<file path="config.mk">
export PLATFORM = asap7
export DESIGN_NAME = regfile_access_ctrl
export DESIGN_NICKNAME = d
export VERILOG_FILES = /design/src/rtl/regfile_access_ctrl.sv
export SDC_FILE = /design/constraint.sdc
export NUM_CORES = 1
export LEC_CHECK = 0
export BUFFER_PORTS_ARGS = -buffer_cell BUFx2_ASAP7_75t_R
export CORE_MARGIN = 2
export CORE_UTILIZATION = 47
export CORNER = BC
export CTS_CLUSTER_DIAMETER = 15
export DETAILED_ROUTE_END_ITERATION = 10
export HOLD_SLACK_MARGIN = 5.0
export PLACE_DENSITY = 0.86
export SLEW_MARGIN = 0
export SYNTH_ARGS = -nofsm -noshare
export SYNTH_HDL_FRONTEND = slang
export SYNTH_SLANG_ARGS = --single-unit
</file>
<file path="constraint.sdc">
# times in ps, capacitances in fF
create_clock -name clk_i -period 370 [get_ports clk_i]
set_clock_uncertainty 10 [all_clocks]
set_input_delay 18.5 -clock clk_i [delete_from_list [all_inputs] [get_ports clk_i]]
set_output_delay 18.5 -clock clk_i [all_outputs]
set_load 5 [all_outputs]
</file>
<file path="src/rtl/regfile_access_ctrl.sv">
// Register-file write/debug-read port controller: post-reset clear of x1..x31, then
// arbitration between pipeline writeback (priority) and a debug requester with stall escalation.
//
// state    | meaning
// ---------+---------------------------------------------------------------
// ST_INIT  | clearing x1..x31 one per cycle, pipeline stalled, debug blocked
// ST_RUN   | normal arbitration, writeback first, debug on idle cycles
// ST_STALL | debug starved for MAX_WAIT cycles, pipeline frozen until granted
module regfile_access_ctrl #(
  parameter int XLEN           = 32,
  parameter int MAX_WAIT       = 8,
  parameter bit CLEAR_ON_RESET = 1'b1
) (
  input  logic            clk_i,
  input  logic            rst_ni,
  input  logic            wb_we_i,
  input  logic [4:0]      wb_rd_i,
  input  logic [XLEN-1:0] wb_data_i,
  input  logic            dbg_req_i,
  input  logic            dbg_we_i,
  input  logic [4:0]      dbg_addr_i,
  input  logic [XLEN-1:0] dbg_wdata_i,
  output logic            dbg_gnt_o,
  output logic            dbg_rvalid_o,
  output logic [XLEN-1:0] dbg_rdata_o,
  output logic            rf_we_o,
  output logic [4:0]      rf_waddr_o,
  output logic [XLEN-1:0] rf_wdata_o,
  output logic [4:0]      rf_raddr_o,
  input  logic [XLEN-1:0] rf_rdata_i,
  output logic            stall_o,
  output logic            init_done_o
);

  localparam int WCW = (MAX_WAIT < 1) ? 1 : $clog2(MAX_WAIT + 1);
  localparam logic [WCW-1:0] WAIT_MAX = WCW'(MAX_WAIT);
  localparam logic [4:0] LAST_REG = 5'd31;

  typedef enum logic [1:0] {
    ST_INIT  = 2'd0,
    ST_RUN   = 2'd1,
    ST_STALL = 2'd2
  } state_e;

  localparam state_e RST_STATE = CLEAR_ON_RESET ? ST_INIT : ST_RUN;

  state_e          state_q, state_d;
  logic [4:0]      clr_ptr_q, clr_ptr_d;
  logic [WCW-1:0]  wait_cnt_q, wait_cnt_d;
  logic            rvalid_q, rvalid_d;
  logic [XLEN-1:0] rdata_q, rdata_d;
  logic            init_done_q, init_done_d;

  always_ff @(posedge clk_i or negedge rst_ni) begin
    if (!rst_ni) begin
      state_q     <= RST_STATE;
      clr_ptr_q   <= 5'd1;
      wait_cnt_q  <= '0;
      rvalid_q    <= 1'b0;
      rdata_q     <= '0;
      init_done_q <= 1'b0;
    end else begin
      state_q     <= state_d;
      clr_ptr_q   <= clr_ptr_d;
      wait_cnt_q  <= wait_cnt_d;
      rvalid_q    <= rvalid_d;
      rdata_q     <= rdata_d;
      init_done_q <= init_done_d;
    end
  end

  always_comb begin
    state_d     = state_q;
    clr_ptr_d   = clr_ptr_q;
    wait_cnt_d  = wait_cnt_q;
    rvalid_d    = 1'b0;
    rdata_d     = rdata_q;
    init_done_d = init_done_q;
    dbg_gnt_o   = 1'b0;
    rf_we_o     = 1'b0;
    rf_waddr_o  = wb_rd_i;
    rf_wdata_o  = wb_data_i;
    stall_o     = 1'b0;

    unique case (state_q)
      ST_INIT: begin
        stall_o    = 1'b1;
        rf_we_o    = 1'b1;
        rf_waddr_o = clr_ptr_q;
        rf_wdata_o = '0;
        clr_ptr_d  = clr_ptr_q + 5'd1;
        wait_cnt_d = '0;
        if (clr_ptr_q == LAST_REG) begin
          state_d     = ST_RUN;
          init_done_d = 1'b1;
        end
      end

      ST_RUN, ST_STALL: begin
        stall_o     = (state_q == ST_STALL);
        init_done_d = 1'b1;
        if (wb_we_i) begin
          // x0 is hardwired; the write is swallowed here rather than in the RF
          rf_we_o = (wb_rd_i != 5'd0);
        end else if (dbg_req_i) begin
          dbg_gnt_o  = 1'b1;
          rf_we_o    = dbg_we_i && (dbg_addr_i != 5'd0);
          rf_waddr_o = dbg_addr_i;
          rf_wdata_o = dbg_wdata_i;
          if (!dbg_we_i) begin
            rvalid_d = 1'b1;
            rdata_d  = rf_rdata_i;
          end
        end

        if (dbg_req_i && !dbg_gnt_o) begin
          if (wait_cnt_q != WAIT_MAX) wait_cnt_d = wait_cnt_q + WCW'(1);
        end else begin
          wait_cnt_d = '0;
        end

        state_d = (wait_cnt_d == WAIT_MAX) ? ST_STALL : ST_RUN;
      end

      default: begin
        state_d = ST_RUN;
      end
    endcase
  end

  assign rf_raddr_o   = dbg_addr_i;
  assign dbg_rvalid_o = rvalid_q;
  assign dbg_rdata_o  = rdata_q;
  assign init_done_o  = init_done_q;

endmodule
</file>
==> results of run 1 <==
## report_power, final
group / switching [uW] / internal [uW] / leakage [uW]
combinational: 137 / 126 / 0.0234
clock: 58.8 / 35.5 / 0.000462
sequential: 8.47 / 164 / 0.00501
## tightest hold or removal path: cells and delay by family
kind | cells | cell delay [ps]
buffers and inverters | 3 | 72
## worst max-delay path by stage
stage	cells after the start	endpoint
floorplan	6	rf_wdata_o[0]
global placement	4	dbg_rdata_o[23]$_DFFE_PN0P_
detailed placement	4	dbg_rdata_o[23]$_DFFE_PN0P_
CTS	4	rf_wdata_o[19]
global route	4	rf_wdata_o[16]
finish	4	rf_wdata_o[16]
## registers in the layout (all words and copies together), names as in the netlist
| register | count |
|---|---|
| clr_ptr_q | 5 |
| init_done_o | 1 |
| wait_cnt_q | 4 |
| dbg_rvalid_o | 1 |
| state_q | 2 |
| dbg_rdata_o | 32 |
## repair_timing
| item | CTS | global route |
|---|---|---|
| hold buffers | 102 | 0 |
| hold endpoints to repair | 80 | 0 |
| setup endpoints to repair | 0 | 0 |
| setup buffers | 0 | 0 |
## metal layers
metal  track usage [%]  routed length [um]  part of all wire (%)
M2                20.1                 457                    31
M3                20.4                 640                    44
M4                6.76                 265                    18
M5                4.03                  97                   6.6
M6                   0                   0                     0
M7                   0                   0                     0
## Yosys cell counts
cell	instances
XNOR2x1	1
AND5x1	1
TIEHIx1	1
BUFx2	11
XOR2x2	1
OA21x2	2
INVx2	1
AO21x1	34
XNOR2x2	6
BUFx3	7
NAND2x1	3
AO222x2	4
OR3x1	2
NOR2x1	4
AO221x1	2
MAJx2	2
AND2x2	33
AND4x1	1
OA211x2	1
OAI21x1	2
DFFASRHQNx1	45
OR4x2	1
OR4x1	1
AND3x1	3
OR2x2	2
INVx1	46
OR5x1	2
AO22x1	32
BUFx6f	2
AO32x1	2
## metrics by stage
stage | util, % | setup WS (ps) | std cells | power, uW | hold WS (ps)
after floorplan | - | 146 | 299 | 317 | -17.3
after global placement | 71.4 | 106 | 530 | 393 | 23.2
after detailed placement | 71.4 | 103 | 530 | 395 | 23.4
after CTS | 82.6 | 59.8 | 640 | 522 | 12.1
after global routing | 82.6 | 47.1 | 640 | 544 | 11.0
final | 82.6 | 58.8 | 640 | 529 | 10.3
## cell families (layout without fill, tap and decap cells)
kind of cell             Yosys count  count (layout)  synth area share (%)
XOR/XNOR                           8               8                  3.59
buffers and inverters             67             346                  10.4
AND/OR/NAND/NOR                   53              53                  13.2
other                              1              45                 0.121
adder cells (fa/ha/maj)            2               2                 0.726
flip-flops                        45              45                  47.2
AO/OA/AOI/OAI                     79              79                  24.7
## area by class of cell
type                            count  area, um^2
Clock buffer                        7       0.612
Clock inverter                      1      0.0729
Fill cell                         297        12.7
Inverter                           47        2.07
Multi-Input combinational cell    142        15.3
Sequential cell                    45        17.1
Tap cell                           62        1.81
Tie cell                           45        1.97
Timing Repair Buffer              291        21.2
==> impl_metrics.csv, run 1 <==
group,metric,value,unit
status,outcome,"complete, no violations",
pwr,powerDensity,8810,nW/um^2
layout,final_cell_mix,"BUFx2, INVx1, DFFASRHQNx1, TIEHIx1, AO21x1",
placed_design,post_dp_cell_area,52.0,um^2
setup_path,slowest_stage,"AND3x1",
detailed_routing,drc_errors,0,
setup_path,reg2reg_to,"dbg_rdata_o[7]$_DFFE_PN0P_",
layout,syn2layout_area_growth,66.1,%
clock_network,h-tree-depth,2,
sta,final-max-slew-violation-count,0,
grt,grt_max_degree,42,
sta,fin_crit_sh,84.1,%
floorplanning,die_h,12.8,um
detailed_routing,drt-initial-drc-count,159,
run,cap_violations,0,
clock_network,root_buffer,"BUFx2",
setup_path,critPathLaunch,"state_q[1]$_DFFE_PN0P_",
setup_path,arrival,283,ps
sta,tightest_slew,144,ps
synth,ys_warn_count,1,
floorplanning,row_count,31,
setup_path,critPathLaunchType,"flop",
setup_path,cp_max_fo,38,
layout,final_common_cell,"BUFx2",
placed_design,hpwlAfterDp,1.02,mm
placed_design,port-buffer-count,189,
setup_path,critPathKind,"reg -> out",
setup_path,r2r-start,"state_q[0]$_DFFE_PN0P_",
layout,fin_area,60.1,um^2
clock_network,cts_buffer_depth,2,
sta,setup_viol,0,
grt,first_global_vias,3706,
detailed_routing,ant_nets,0,
synth,ys_seq_area_share,47.2,%
sta,finalCriticalPeriod,311,ps
detailed_routing,drt_first_pass_iters,4,
detailed_routing,wirelength,1.46,mm
clock_network,cts_resized,0,
setup_path,cp_cell_sequence,"XOR2x2, AND3x1, AO22x1, BUFx2",
synth,synth_cells,255,
setup_path,crit_path_end_kind,"primary output",
synth,ys_ff_latch,45,
synth,syn_area,36.2,um^2
detailed_routing,vias_per_cell,6.16,
floorplanning,die_area,163,um^2
pwr,vdd_drop_max,2.57,mV
layout,drive_gt1_share,60.9,%
setup_path,rrSetupSlack,72,ps
setup_path,cp_num_buf_inv,1,
placed_design,place.gp.congestion,0.551,
sta,fin_setup_tns,0,ps
grt,grt_usage,10.4,%
clock_network,clkLatencyLatePin,40,ps
grt,grt_overflow,0,
setup_path,reg2regPathDepth,5,
floorplanning,initial_core_util,49.7,%
detailed_routing,wl_per_cell,2.28,um
clock_network,cts_tree,"done",
synth,yosys-top-cells-area,"DFFASRHQNx1, AO22x1, AO21x1, AND2x2, INVx1",
layout,fin_nets,688,
grt,grt_pass1_wl,2.17,mm
synth,yosysTopAreaCell,"DFFASRHQNx1",
floorplanning,die-width,12.8,um
synth,synth.distinct_cells,30,
min_path,hold_class,"in -> async",
clock_network,cts.sinks,45,
layout,antenna_cells,0,
floorplanning,fp.coreArea,72.8,um^2
setup_path,path_delay_family,"simple AND/OR/NAND/NOR gates",
sta,relSlewSlack,54.9,%
synth,synth_top_area_share,47.2,%
clock_network,cts.reportedPaths.clkPinSlew,28,ps
detailed_routing,vias,3940,
clock_network,numCtsBuffers,5,
setup_path,slowest_delay,75,ps
sta,timing.fmax,3210,MHz
sta,hold_viol,0,
sta,rsz0062_at_grt,"false",
floorplanning,ios,190,
pwr,p_leak,0.0289,uW
synth,synth_area_per_cell,0.142,um^2
setup_path,required,342,ps
No activity file was read; power rests on OpenSTA's default activity.
==> inputs of run 2 (changes only) <==
Settings changed: CORE_UTILIZATION 47 to 40, PLACE_DENSITY 0.86 to 0.78.
Clock period 370 ps to 269 ps, I/O delays scaled along.
==> run 2 against run 1 <==
Effect of this change: cell count rose by 2.2%; clock power rose by 48%; critical path type unchanged; clock-buffer cell count fell by 1.
==> impl_metrics.csv, run 2 (synthesized netlist as in run 1, its figures left out) <==
group,metric,value,unit
floorplanning,row_count,34,
detailed_routing,drc_errors,0,
sta,setup_viol,0,
setup_path,arrival,229,ps
placed_design,hpwlAfterDp,1.04,mm
layout,final_common_cell,"BUFx2",
min_path,hold_class,"in -> reg",
layout,syn2layout_area_growth,68.6,%
layout,fin_cells,654,
setup_path,cp_max_fo,38,
clock_network,clkLatencyLatePin,40,ps
sta,tightest_slew,92.6,ps
placed_design,port-buffer-count,189,
sta,fin_crit_sh,93.7,%
sta,relSlewSlack,71.0,%
floorplanning,die-width,13.5,um
detailed_routing,vias_per_cell,5.99,
clock_network,h-tree-depth,2,
setup_path,crit_path_end_kind,"primary output",
detailed_routing,drt-m2-wl,469,um
floorplanning,fp.coreArea,86.8,um^2
pwr,p_leak,0.0296,uW
sta,final-max-slew-violation-count,0,
grt,grt_max_degree,39,
clock_network,numCtsBuffers,5,
min_path,holdCritStartpoint,"rf_rdata_i[24]",
layout,final_cell_mix,"BUFx2, INVx1, DFFASRHQNx1, TIEHIx1, AO21x1",
clock_network,cts_buffer_depth,2,
min_path,hold_depth,5,
detailed_routing,dr_wl_m3,627,um
sta,final.setup.worst_slack,16.8,ps
sta,fin_setup_tns,0,ps
detailed_routing,drt-initial-drc-count,91,
grt,grt_overflow,0,
floorplanning,die_area,182,um^2
sta,finalCriticalPeriod,252,ps
layout,fin_area,61.0,um^2
grt,first_global_vias,3718,
detailed_routing,drt_first_pass_iters,4,
floorplanning,initial_core_util,41.7,%
setup_path,r2r-start,"state_q[0]$_DFFE_PN0P_",
placed_design,post_dp_cell_area,52.4,um^2
layout,drive_gt1_share,61.4,%
setup_path,reg2reg_to,"dbg_rdata_o[10]$_DFFE_PN0P_",
detailed_routing,ant_nets,0,
clock_network,root_buffer,"BUFx2",
run,cap_violations,0,
layout,fin_nets,696,
detailed_routing,wl_m4,276,um
placed_design,dp_cells,539,
sta,rsz0062_at_grt,"false",
sta,holdWs,6.29,ps
placed_design,place.gp.congestion,0.558,
clock_network,cts.sinks,45,
setup_path,reg2regPathDepth,7,
pwr,vdd_drop_max,3.26,mV
grt,grt_pass1_wl,2.10,mm
setup_path,critPathKind,"reg -> out",
layout,largest_register_ffs,32,
setup_path,rrSetupSlack,34,ps
layout,antenna_cells,0,
sta,hold_viol,0,
clock_network,cts_resized,0,
status,outcome,"complete, no violations",
clock_network,cts_tree,"done",
grt,grt_usage,9.02,%
floorplanning,die_h,13.5,um
setup_path,required,246,ps
min_path,min_to,"dbg_rdata_o[24]$_DFFE_PN0P_",
detailed_routing,vias,3917,
detailed_routing,wirelength,1.43,mm
clock_network,cts.reportedPaths.clkPinSlew,33,ps
placed_design,post-place-ws,49.5,ps
detailed_routing,wl_per_cell,2.19,um
sta,timing.fmax,3970,MHz
detailed_routing,routed.top_layer,"M5",
floorplanning,ios,190,
pwr,powerDensity,12100,nW/um^2
setup_path,critPathLaunchType,"flop",
-- run 2: per-layer routing --
layer | vias up | track usage, %
M1 | 1463 | -
M2 | 1993 | 18.2
M3 | 399 | 17.6
M4 | 62 | 6.09
M5 | 0 | 2.30
M6 | 0 | 0
M7 | - | 0
-- run 2: cell type report --
cell class,count,area [um^2]
clock inverter,2,0.146
clock buffer,6,0.598
tap,68,1.98
timing repair buffer,299,21.9
fill,402,25.8
multi-input combinational,142,15.3
tie,45,1.97
sequential,45,17.1
inverter,47,2.07
-- run 2: how the worst max path moves through the flow --
stage / startpoint / to / slack [ps]
after floorplan: state_q[0]$_DFFE_PN0P_ / rf_wdata_o[0] / 50
after global placement: state_q[1]$_DFFE_PN0P_ / rf_waddr_o[0] / 52
after detailed placement: state_q[1]$_DFFE_PN0P_ / rf_wdata_o[26] / 49
after global routing: state_q[0]$_DFFE_PN0P_ / rf_wdata_o[23] / 8
final: state_q[1]$_DFFE_PN0P_ / rf_waddr_o[0] / 17
after CTS: state_q[1]$_DFFE_PN0P_ / rf_waddr_o[0] / 1
-- run 2: worst max-delay path: stages, from the launching register on --
cell and delay, ps:
DFFASRHQNx1 56, XOR2x2 32, AND3x1 18, BUFx3 30
AO221x1 27, BUFx2 20
-- run 2: timing repair --
item,4_1_cts,5_1_grt
endpoints found under the setup margin,0,37
setup buffers,0,2
hold buffers,105,0
endpoints found under the hold margin,56,0
-- run 2: through the flow --
stage / total power, uW / utilization, %
final: 736 / 70.3
after global placement: 541 / 60.4
after global routing: 758 / 70.3
after detailed placement: 544 / 60.4
after floorplan: 436 / -
after CTS: 731 / 70.1
-- run 2: where the power goes --
group | internal, uW | total (uW) | switching (uW) | leakage [uW]
clock network | 54.9 | 140 | 85.2 | 0.000544
registers | 226 | 237 | 10.8 | 0.00501
logic | 174 | 360 | 186 | 0.0241
